File: src/rtl/fetch_unit.sv
// Instruction fetch stage: sequential word fetch over a req/ack handshake into a
// small {pc, inst} FIFO, with redirect flush and a DROP state to retire an abandoned request.
module fetch_unit #(
    parameter logic [31:0] RESET_PC = 32'h0000_0000,
    parameter int          DEPTH    = 2,
    parameter logic [31:0] NOP_INST = 32'h0000_0013
) (
    input  logic        CLK,
    input  logic        RST,
    output logic        imemReq,
    output logic [31:0] imemAddr,
    input  logic        imemAck,
    input  logic [31:0] imemData,
    input  logic        instWrite,
    input  logic        redirect,
    input  logic [31:0] redirectPC,
    output logic [31:0] PC,
    output logic [31:0] inst,
    output logic        instValid
);

    localparam int PTR_W = $clog2(DEPTH);
    localparam int CNT_W = PTR_W + 1;
    localparam logic [CNT_W-1:0] DEPTH_C = CNT_W'(DEPTH);

    typedef enum logic [0:0] {
        ST_RUN  = 1'b0,
        ST_DROP = 1'b1
    } state_t;

    state_t             state_r, state_nxt_s;
    logic [31:0]        fetch_pc_r;
    logic [31:0]        drop_addr_r, drop_addr_nxt_s;
    logic [CNT_W-1:0]   count_r;
    logic [PTR_W-1:0]   rd_ptr_r, wr_ptr_r;
    logic [31:0]        pc_mem_r   [DEPTH];
    logic [31:0]        inst_mem_r [DEPTH];

    logic               req_s;
    logic [31:0]        addr_s;
    logic               push_s;
    logic               pop_s;
    logic               has_data_s;
    logic [31:0]        target_pc_s;
    logic               unused_pc_bits_s;

    assign target_pc_s      = {redirectPC[31:2], 2'b00};
    assign unused_pc_bits_s = ^redirectPC[1:0];
    assign has_data_s       = (count_r != {CNT_W{1'b0}});

    // Request generation, DROP bookkeeping and push/pop qualification
    always_comb begin
        state_nxt_s     = state_r;
        drop_addr_nxt_s = drop_addr_r;
        req_s           = 1'b0;
        addr_s          = fetch_pc_r;
        case (state_r)
            ST_RUN: begin
                req_s  = (count_r < DEPTH_C);
                addr_s = fetch_pc_r;
                // An unacked request must still complete at its old address
                if (redirect && req_s && !imemAck) begin
                    state_nxt_s     = ST_DROP;
                    drop_addr_nxt_s = fetch_pc_r;
                end else begin
                    state_nxt_s = ST_RUN;
                end
            end
            ST_DROP: begin
                req_s  = 1'b1;
                addr_s = drop_addr_r;
                if (imemAck) begin
                    state_nxt_s = ST_RUN;
                end else begin
                    state_nxt_s = ST_DROP;
                end
            end
            default: begin
                state_nxt_s = ST_RUN;
            end
        endcase
        push_s = (state_r == ST_RUN) && req_s && imemAck && !redirect;
        pop_s  = instWrite && has_data_s && !redirect;
    end

    // Control state: FSM, fetch address, FIFO pointers and occupancy
    always_ff @(posedge CLK or posedge RST) begin
        if (RST) begin
            state_r     <= ST_RUN;
            fetch_pc_r  <= RESET_PC;
            drop_addr_r <= RESET_PC;
            count_r     <= {CNT_W{1'b0}};
            rd_ptr_r    <= {PTR_W{1'b0}};
            wr_ptr_r    <= {PTR_W{1'b0}};
        end else begin
            state_r     <= state_nxt_s;
            drop_addr_r <= drop_addr_nxt_s;
            if (redirect) begin
                fetch_pc_r <= target_pc_s;
                count_r    <= {CNT_W{1'b0}};
                rd_ptr_r   <= {PTR_W{1'b0}};
                wr_ptr_r   <= {PTR_W{1'b0}};
            end else begin
                if (push_s) begin
                    fetch_pc_r <= fetch_pc_r + 32'd4;
                    wr_ptr_r   <= wr_ptr_r + PTR_W'(1);
                end
                if (pop_s) begin
                    rd_ptr_r <= rd_ptr_r + PTR_W'(1);
                end
                case ({push_s, pop_s})
                    2'b10:   count_r <= count_r + CNT_W'(1);
                    2'b01:   count_r <= count_r - CNT_W'(1);
                    default: count_r <= count_r;
                endcase
            end
        end
    end

    // FIFO storage; contents are don't-care until validated by count_r
    always_ff @(posedge CLK) begin
        if (push_s) begin
            pc_mem_r[wr_ptr_r]   <= fetch_pc_r;
            inst_mem_r[wr_ptr_r] <= imemData;
        end
    end

    assign imemReq   = req_s;
    assign imemAddr  = addr_s;
    assign instValid = has_data_s;
    assign PC        = has_data_s ? pc_mem_r[rd_ptr_r]   : fetch_pc_r;
    assign inst      = has_data_s ? inst_mem_r[rd_ptr_r] : NOP_INST;

endmodule

File: config.mk
export PLATFORM = ihp-sg13g2
export DESIGN_NAME = fetch_unit
export DESIGN_NICKNAME = d
export VERILOG_FILES = /design/src/rtl/fetch_unit.sv
export SDC_FILE = /design/constraint.sdc
export NUM_CORES = 1
export LEC_CHECK = 0
export BUFFER_PORTS_ARGS = -buffer_cell sg13g2_buf_2
export CAP_MARGIN = 10
export CORE_MARGIN = 24
export CORE_UTILIZATION = 51
export CTS_CLUSTER_DIAMETER = 120
export CTS_CLUSTER_SIZE = 5
export DETAILED_ROUTE_END_ITERATION = 6
export HOLD_SLACK_MARGIN = 0.02
export PLACE_DENSITY = 0.79
export SYNTH_ARGS = -nofsm -noshare
export SYNTH_HDL_FRONTEND = slang
export SYNTH_SLANG_ARGS = --single-unit
File: constraint.sdc
create_clock -name CLK -period 1.4 [get_ports CLK]
set_input_delay 0.07 -clock CLK [delete_from_list [all_inputs] [get_ports CLK]]
set_output_delay 0.07 -clock CLK [all_outputs]
set_load 0.1 [all_outputs]
==> impl_metrics.yaml, run 1 <==
pwr:
  seqPwrFrac_pct: 49.0
  sw_frac_of_total_pct: 24.90
  internal_power_w: 0.01509
  ir_drop_mv: 18.00
  p_leak_nw: 764.5
  total_power_w: 0.02009
  combPwrFrac_pct: 25.5
  clockPowerShare_pct: 25.5
  powerDensity_nw_per_um2: 797.0
  p_sw_w: 0.005003
status:
  failed_checks: "fanout limit"
  status: "complete, but fails checks"
layout:
  fin_nets: 1387
  final_cell_count_no_fill: 1319
  fillers: 1111
  antenna_cells: 0
  syn_to_final_growth_pct: 46.66
  drive_above_1_share_pct: 25.09
critical_path:
  ff2ff_setup_slack_ps: 20
  startpoint_type: "flop"
  cp-end-kind: "flop"
  cp.buffers_inverters: 2
  required_ps: 1650
  cp_max_fo: 8
  critical_path.cell_chain: "buf_1 > nand4_1 > xor2_1 > o21ai_1 > dlygate4sd3_1"
  r2r-start: "fetch_pc_r[2]$_DFFE_PP0P_"
  crit_arrival_ps: 1630
  r2r_cells: 5
  rr_endpoint: "fetch_pc_r[4]$_DFFE_PP0P_"
  critPathTopFamily: "buffers and inverters"
  path_class: "reg -> reg"
  crit_path_max_incr_delay_ps: 390
  cpMaxStageDelayCell: "dlygate4sd3_1"
logic_synthesis:
  synth-seq-cells: 189
  ys_seq_area_share_pct: 53.86
  synth-main-ff-cell: "dfrbpq_1"
  synth_area_um2: 17190
  yosysTopAreaCell: "dfrbpq_1"
  syn_avg_cell_area_um2: 19.99
  synth_warnings: 1
  synth_area_leaders: "dfrbpq_1 (54%), mux2_1 (19%), nand2_1 (4.5%)"
  synth_cells: 860
  synth_cell_types: 31
  synth_top_area_share_pct: 53.86
placed_design:
  io_buffers: 160
  post-dp-hpwl_um: 28240
  gp_congestion: 0.5275
  post-place-ws_ps: -13.26
  dp.cells: 1184
floorplan:
  nWellTaps: 0
  dieArea_um2: 53630
  die_y_um: 231.6
  initial_utilization_pct: 52.77
  io_pins: 167
  coreArea_um2: 32580
  die_x_um: 231.6
  rows: 47
sta:
  slew_headroom_pct: 87.69
  fanout_violations: 1
  finalSetupTns_ps: 0
  finalMaxSlewViolations: 0
  fin_ws_ps: 24.83
  fin_crit_sh_pct: 98.23
  rsz0062_at_grt: "true"
  hold_violations: 0
  skew_ps: 8.765
  setup_viol: 0
  tightest_slew_ps: 308.6
  max_freq_mhz: 727.2
  min_period_ps: 1375
clocking:
  cts-htree-levels: 5
  insertion_delay_ps: 370
  cts_tree: "done"
  cts_root_buf: "buf_8"
  cts_made_buffers: 49
  cts_num_sinks: 189
  cts.path.max_buffers: 3
  path_clk_slew_ps: 30
route:
  ant_nets: 0
  first_iter_violations: 419
  vias_per_cell: 5.933
  drt_wl_total_um: 41770
  via_count: 7825
  first_pass_iters: 5
  wire_per_inst_um: 31.67
  drc_errors: 0
global_route:
  grtUsageTotal_pct: 9.878
  antenna_found_initial: 0
  grt_max_degree: 17
  grt_pass1_vias: 7834
  grt_pass1_wl_um: 60620
  overflow: 0
min_path:
  hold_start: "redirectPC[23]"
  hold_class: "in -> reg"
  holdPathStages: 4
  hold_end: "fetch_pc_r[23]$_DFFE_PP0P_"
flow_run:
  drv_cap: 0
==> cells in the mapped netlist, types with 10 or more instances <==
cell      instances
nand2_1         106
nor2b_1          28
buf_1            53
nand4_1          15
buf_4            18
mux2_1          182
buf_2            12
dfrbpq_1        189
o21ai_1          66
a21oi_1          59
xnor2_1          10
nand3_1          13
nand2b_1         33
xor2_1           22
==> sequential cells by signal, indices dropped and copies added, names as in the netlist <==
signal and cells:
count_r 2, drop_addr_r 30, fetch_pc_r 30, inst_mem_r 64, pc_mem_r 60, rd_ptr_r 1, state_r 1, wr_ptr_r 1
==> routing by layer <==
metal / up-vias / share of wire [%] / wire length [um] / track usage (%)
Metal5: - / 0 / 0 / 0
Metal1: 3868 / - / - / -
Metal3: 257 / 38 / 15970 / 13.95
Metal2: 3700 / 58 / 24250 / 26.94
Metal4: 0 / 3.7 / 1555 / 0.05628
==> metrics by stage <==
stage	instance area [um2]	hold WS, ps	utilization, %
after floorplan	18150	165.6	-
after global placement	21560	237.5	66.20
after detailed placement	21560	238.6	66.20
after CTS	24620	217.0	75.58
after global routing	25210	231.7	77.39
final	25210	251.0	77.39
==> worst register-to-register path, stage by stage, from the launching register on <==
cell	delay (ps)
dfrbpq_1	220
buf_1	210
nand4_1	190
xor2_1	140
o21ai_1	100
dlygate4sd3_1	390
==> final cells by class <==
class	instances	area [um2]	share of cell area, %
Clock inverter	3	16.33	0.06477
Sequential cell	189	9266	36.75
Clock buffer	49	1504	5.966
Multi-Input combinational cell	568	7069	28.04
Tie cell	128	929.0	3.685
Inverter	9	52.62	0.2087
Timing Repair Buffer	373	6374	25.28
==> cells by family (layout without fill, tap and decap cells) <==
group | count (synthesis) | in the layout | synth area share (%)
and+or+nand+nor | 229 | 229 | 11.51
DFF | 189 | 189 | 53.86
muxes | 182 | 182 | 19.21
AOI/OAI and AO/OA | 125 | 125 | 6.597
buffers and inverters | 101 | 434 | 6.038
xor gates and xnor gates | 32 | 32 | 2.702
other | 2 | 128 | 0.08444
==> cells in the final DEF (no fill, tap or decap), types with 3 or more instances in the layout <==
master,netlist,routed
mux2_1,182,182
tielo,1,4
nor2_2,2,3
a21oi_1,59,37
nor2_1,9,8
dlygate4sd3_1,0,68
buf_8,8,54
buf_2,12,106
nor4_2,3,3
o21ai_1,66,66
a21oi_2,0,22
nand2_2,2,11
xor2_1,22,22
nand2b_1,33,32
buf_1,53,78
and2_1,5,5
buf_4,18,42
nand4_1,15,15
dfrbpq_1,189,185
nor2b_2,0,6
nand3_1,13,13
inv_1,9,10
buf_16,1,74
nand2_1,106,97
dfrbpq_2,0,4
tiehi,1,124
nor3_1,5,4
nor2b_1,28,22
xnor2_1,10,10
==> worst max path at each step <==
stage                                         start                    endpoint  slack, ps  depth (start not counted)
after detailed placement          state_r$_DFF_PP0_  fetch_pc_r[27]$_DFFE_PP0P_        -10                          6
after global routing         count_r[1]$_DFFE_PP0P_                       PC[4]        -60                          7
after global placement            state_r$_DFF_PP0_   pc_mem_r[0][16]$_DFFE_PP_         90                          6
after CTS                    count_r[0]$_DFFE_PP0P_                     inst[4]          3                          5
after floorplan                rd_ptr_r$_DFFE_PP0P_                      PC[10]         10                          5
final                     fetch_pc_r[2]$_DFFE_PP0P_   fetch_pc_r[4]$_DFFE_PP0P_         20                          5
==> power groups by stage <==
| stage | Sequential [W] | Combinational [W] | Clock [W] |
|---|---|---|---|
| finish | 0.00986 | 0.00512 | 0.00512 |
| global route | 0.00996 | 0.00537 | 0.00535 |
| CTS | 0.00983 | 0.00491 | 0.00509 |
| detailed placement | 0.00987 | 0.00460 | 0 |
| global placement | 0.00980 | 0.00451 | 0 |
| floorplan | 0.00963 | 0.00318 | 0 |
==> what timing repair did <==
| item | CTS | global route |
|---|---|---|
| hold buffers | 68 | 0 |
| endpoints found under the setup margin | 87 | 87 |
| gates resized for setup | 94 | 72 |
| setup buffers | 1 | 14 |
| endpoints found under the hold margin | 102 | 0 |
| pin swaps | 11 | 22 |
Power figures use the tool's default switching activity.
==> inputs of run 2 (changes only) <==
--- a/config.mk
+++ b/config.mk
@@ -7,7 +7,7 @@
 export LEC_CHECK = 0
 export BUFFER_PORTS_ARGS = -buffer_cell sg13g2_buf_2
 export CAP_MARGIN = 10
-export CORE_MARGIN = 24
+export CORE_MARGIN = 20
 export CORE_UTILIZATION = 51
 export CTS_CLUSTER_DIAMETER = 120
 export CTS_CLUSTER_SIZE = 5
==> impl_metrics.yaml, run 2 (synthesized netlist as in run 1, its figures left out) <==
placed_design:
  io_buffers: 160
  gp_congestion: 0.5391
  placed_area_um2: 21190
  post-dp-hpwl_um: 26370
floorplan:
  nWellTaps: 0
  dieArea_um2: 49990
  initial_utilization_pct: 52.77
  rows: 47
  coreArea_um2: 32580
  die_y_um: 223.6
  io_pins: 167
  die_x_um: 223.6
route:
  ant_nets: 0
  drt_wl_total_um: 40140
  drc_errors: 0
  first_iter_violations: 494
  wire_per_inst_um: 30.46
  vias_per_cell: 5.800
  via_count: 7644
  first_pass_iters: 5
clocking:
  cts_tree: "done"
  cts_root_buf: "buf_8"
  cts-htree-levels: 5
  cts.path.max_buffers: 3
  cts_num_sinks: 189
  path_clk_slew_ps: 30
  cts_made_buffers: 49
  insertion_delay_ps: 370
critical_path:
  ff2ff_setup_slack_ps: 60
  critPathTopFamily: "buffers and inverters"
  cpMaxStageDelayCell: "dfrbpq_2"
  required_ps: 1330
  cp.buffers_inverters: 4
  cp_max_fo: 8
  path_common_cell: "buf_8"
  crit_arrival_ps: 1370
  startpoint_type: "flop"
  cp-end-kind: "primary output"
  crit_path_max_incr_delay_ps: 250
  critical_path.cell_chain: "buf_8 > buf_8 > buf_4 > nand2b_1 > nand3_1 > buf_16"
  path_class: "reg -> out"
sta:
  fin_ws_ps: -43.65
  skew_ps: 7.110
  min_period_ps: 1444
  fanout_violations: 1
  max_freq_mhz: 692.7
  slew_headroom_pct: 86.65
  finalMaxSlewViolations: 0
  rsz0062_at_grt: "true"
  hold_ws_ps: 65.18
  hold_violations: 0
  setup_viol: 1
  finalSetupTns_ps: -43.65
  fin_crit_sh_pct: 103.1
  tightest_slew_ps: 334.8
layout:
  syn_to_final_growth_pct: 46.04
  final_cell_mix: "dfrbpq_1 (186), mux2_1 (182), tiehi (124)"
  largestRegisters: "inst_mem_r (64), pc_mem_r (60)"
  antenna_cells: 0
  top_register: "inst_mem_r"
  fillers: 1098
  largest_reg_flops: 64
  drive_above_1_share_pct: 24.05
  final_common_cell: "dfrbpq_1"
  fin_nets: 1386
  fin_area_um2: 25100
min_path:
  hold_class: "in -> reg"
global_route:
  grtUsageTotal_pct: 10.05
  overflow: 0
  antenna_found_initial: 0
  grt_pass1_wl_um: 58310
  grt_max_degree: 17
  grt_pass1_vias: 7838
pwr:
  powerDensity_nw_per_um2: 799.4
  ir_drop_mv: 13.67
  total_power_w: 0.02007
  p_leak_nw: 769.8
status:
  status: "complete, but fails checks"
  failed_checks: "fanout limit, setup timing"
flow_run:
  drv_cap: 0
[run 2: cell types whose count changed in the layout (fill, tap and decap cells not counted), moves of 3 or more]
cell           previous run  this run
buf_8                    54        79
buf_4                    42        23
buf_1                    78        86
buf_16                   74        66
buf_2                   106       102
nor2b_1                  22        26
nor2b_2                   6         2
a21oi_1                  37        40
a21oi_2                  22        19
dlygate4sd3_1            68        65
[run 2: routing by layer]
metal	wire length [um]	global-route usage, %	up-vias
Metal4	1421	0.1916	4
Metal5	24	0	-
Metal3	15070	14.00	219
Metal1	-	-	3863
Metal2	23630	27.58	3558
[run 2: path summary, 6_finish.rpt]
check,startpoint,end,cells past startpoint
max in group asynchronous,RST,drop_addr_r[6]$_DFFE_PP0P_,5
max,rd_ptr_r$_DFFE_PP0P_,inst[0],6
min reg2reg,drop_addr_r[9]$_DFFE_PP0P_,drop_addr_r[9]$_DFFE_PP0P_,2
min in group asynchronous,RST,fetch_pc_r[11]$_DFFE_PP0P_,3
max reg2reg,fetch_pc_r[21]$_DFFE_PP0P_,fetch_pc_r[28]$_DFFE_PP0P_,5
min,redirect,fetch_pc_r[20]$_DFFE_PP0P_,3
[run 2: layout make-up]
| cell class | instances | area (um2) | area share (%) |
|---|---|---|---|
| sequential | 189 | 9264 | 36.90 |
| multi-input combinational | 568 | 7036 | 28.03 |
| timing repair buffer | 372 | 6298 | 25.09 |
| clock buffer | 49 | 1504 | 5.992 |
| tie | 128 | 929.0 | 3.700 |
| inverter | 9 | 56.25 | 0.2241 |
| clock inverter | 3 | 16.33 | 0.06505 |
[run 2: what timing repair did]
| action | in CTS | in global routing |
|---|---|---|
| pin swaps | 9 | 20 |
| setup buffers | 0 | 15 |
| setup endpoints to repair | 86 | 132 |
| resized for setup | 91 | 103 |
| hold buffers | 65 | 0 |
| endpoints found under the hold margin | 101 | 0 |
[run 2: metrics by stage]
| step | util, % | std cells | setup slack, ps |
|---|---|---|---|
| after floorplan | - | 986 | 11.04 |
| after global placement | 65.06 | 1186 | 71.30 |
| after detailed placement | 65.06 | 1186 | 59.93 |
| after CTS | 74.50 | 1303 | -24.80 |
| after global routing | 77.06 | 1318 | -98.29 |
| final | 77.06 | 1318 | -43.65 |
[run 2: power breakdown]
group | internal, W | switching, W
clock network | 0.00340 | 0.00172
registers | 0.00926 | 0.000575
logic | 0.00242 | 0.00268
[run 2: tightest hold or removal path: cells and delay by family]
kind | cells | cell delay, ps
AOI/OAI and AO/OA | 1 | 70
buffers and inverters | 2 | 260
==> inputs of run 3 (changes only) <==
--- a/config.mk
+++ b/config.mk
@@ -8,12 +8,13 @@
 export BUFFER_PORTS_ARGS = -buffer_cell sg13g2_buf_2
 export CAP_MARGIN = 10
 export CORE_MARGIN = 20
-export CORE_UTILIZATION = 51
+export CORE_UTILIZATION = 52
+export CTS_BUF_LIST = sg13g2_buf_2
 export CTS_CLUSTER_DIAMETER = 120
 export CTS_CLUSTER_SIZE = 5
 export DETAILED_ROUTE_END_ITERATION = 6
 export HOLD_SLACK_MARGIN = 0.02
-export PLACE_DENSITY = 0.79
+export PLACE_DENSITY = 0.82
 export SYNTH_ARGS = -nofsm -noshare
 export SYNTH_HDL_FRONTEND = slang
 export SYNTH_SLANG_ARGS = --single-unit
==> impl_metrics.yaml, run 3 (synthesized netlist as in run 1, its figures left out) <==
layout:
  drive_above_1_share_pct: 30.22
  antenna_cells: 0
  largestRegisters: "inst_mem_r (64), pc_mem_r (60)"
  fin_nets: 1408
  final_cell_mix: "dfrbpq_1 (184), mux2_1 (175), buf_2 (145)"
  final_common_cell: "dfrbpq_1"
  top_register: "inst_mem_r"
  syn_to_final_growth_pct: 46.93
  largest_reg_flops: 64
min_path:
  hold_end: "fetch_pc_r[16]$_DFFE_PP0P_"
  hold_start: "redirectPC[16]"
  holdPathStages: 4
  hold_class: "in -> reg"
placed_design:
  io_buffers: 160
  post-place-ws_ps: 56.18
  post-dp-hpwl_um: 27050
  gp_congestion: 0.5325
route:
  ant_nets: 0
  first_pass_iters: 4
  via_count: 8086
  vias_per_cell: 6.034
  wire_per_inst_um: 31.96
  drc_errors: 0
  first_iter_violations: 484
  drt_wl_total_um: 42830
critical_path:
  cp_max_fo: 7
  r2r-start: "count_r[1]$_DFFE_PP0P_"
  critical_path.cell_chain: "nor2_2 > buf_2 > buf_16 > buf_16 > nand2_2 > o21ai_1 > buf_2 > buf_16"
  cp-end-kind: "primary output"
  cpMaxStageDelayCell: "dfrbpq_2"
  ff2ff_setup_slack_ps: 40
  r2r_cells: 8
  path_class: "reg -> out"
  required_ps: 1330
  path_depth: 8
  critPathTopFamily: "buffers and inverters"
  crit_path_max_incr_delay_ps: 210
  rr_endpoint: "fetch_pc_r[22]$_DFFE_PP0P_"
  startpoint_type: "flop"
  path_common_cell: "buf_16"
  crit_arrival_ps: 1420
  cp.buffers_inverters: 5
floorplan:
  die_x_um: 221.8
  rows: 47
  io_pins: 167
  die_y_um: 221.8
  dieArea_um2: 49200
  initial_utilization_pct: 53.33
  nWellTaps: 0
  coreArea_um2: 32230
global_route:
  overflow: 0
  grtUsageTotal_pct: 10.99
  grt_pass1_vias: 8107
  grt_max_degree: 17
  antenna_found_initial: 0
  grt_pass1_wl_um: 60880
status:
  status: "complete, but fails checks"
  failed_checks: "fanout limit, setup timing"
clocking:
  cts_made_buffers: 49
  cts.path.max_buffers: 3
  insertion_delay_ps: 460
  path_clk_slew_ps: 80
  cts_root_buf: "buf_2"
  cts-htree-levels: 5
  cts_num_sinks: 189
  cts_tree: "done"
sta:
  skew_ps: 23.24
  finalSetupTns_ps: -1557
  fin_crit_sh_pct: 106.7
  max_freq_mhz: 669.2
  fanout_violations: 1
  fin_ws_ps: -94.23
  hold_violations: 0
  finalMaxSlewViolations: 0
  hold_ws_ps: 163.7
  setup_viol: 42
  slew_headroom_pct: 84.67
  rsz0062_at_grt: "true"
  min_period_ps: 1494
  tightest_slew_ps: 384.5
flow_run:
  drv_cap: 0
pwr:
  ir_drop_mv: 8.191
  p_leak_nw: 745.3
  total_power_w: 0.01732
  powerDensity_nw_per_um2: 685.9
==> run 3: worst max path at each step <==
stage	from	end	slack, ps
6_report	count_r[0]$_DFFE_PP0P_	PC[18]	-90
5_1_grt	count_r[0]$_DFFE_PP0P_	PC[21]	-230
4_1_cts	rd_ptr_r$_DFFE_PP0P_	PC[6]	-100
3_5_place_dp	state_r$_DFF_PP0_	pc_mem_r[0][11]$_DFFE_PP_	60
3_3_place_gp	state_r$_DFF_PP0_	inst_mem_r[0][30]$_DFFE_PP_	120
2_1_floorplan	rd_ptr_r$_DFFE_PP0P_	PC[10]	10
==> run 3: through the flow <==
step	std cells	area, um2	util (%)
after CTS	1326	24270	75.28
after global placement	1188	21290	66.04
after detailed placement	1189	21290	66.06
after floorplan	986	18150	-
final	1340	25260	78.35
after global routing	1340	25260	78.35
==> run 3: where the power goes <==
| part | switching (W) | internal (W) | total (W) |
|---|---|---|---|
| registers | 0.000612 | 0.00918 | 0.00980 |
| logic | 0.00281 | 0.00272 | 0.00553 |
| clock network | 0.00130 | 0.000703 | 0.00200 |
| total | 0.00471 | 0.0126 | 0.0173 |
==> run 3: timing repair <==
action                                  in CTS  in global routing
setup buffers                               12                 16
pin swaps                                   29                 41
resized for setup                          203                124
endpoints found under the hold margin      104                  0
hold buffers                                74                  0
endpoints found under the setup margin      93                132
==> run 3: layout make-up <==
class,count,area [um2]
multi-input cells,568,7296
fillers,1042,6978
inverters,9,67.13
flip-flops and latches,189,9268
repair buffers,394,7236
tie cells,128,929.0
clock inverters,3,16.33
clock buffers,49,444.5
==> run 3: worst reg2reg max path, delay by kind of cell (launching register included) <==
kind / cells / stage delay, ps
compound gates: 1 / 100
xor+xnor: 1 / 130
buf+inv: 4 / 480
flops: 1 / 210
simple gates: 2 / 300
==> run 3: layer usage <==
layer	vias up	wire length, um	global-route usage, %	share of wire, %
Metal3	313	16150	14.98	38
Metal2	3875	24020	30.02	56
Metal5	-	0	0	0
Metal1	3898	-	-	-
Metal4	0	2650	0.7312	6.2
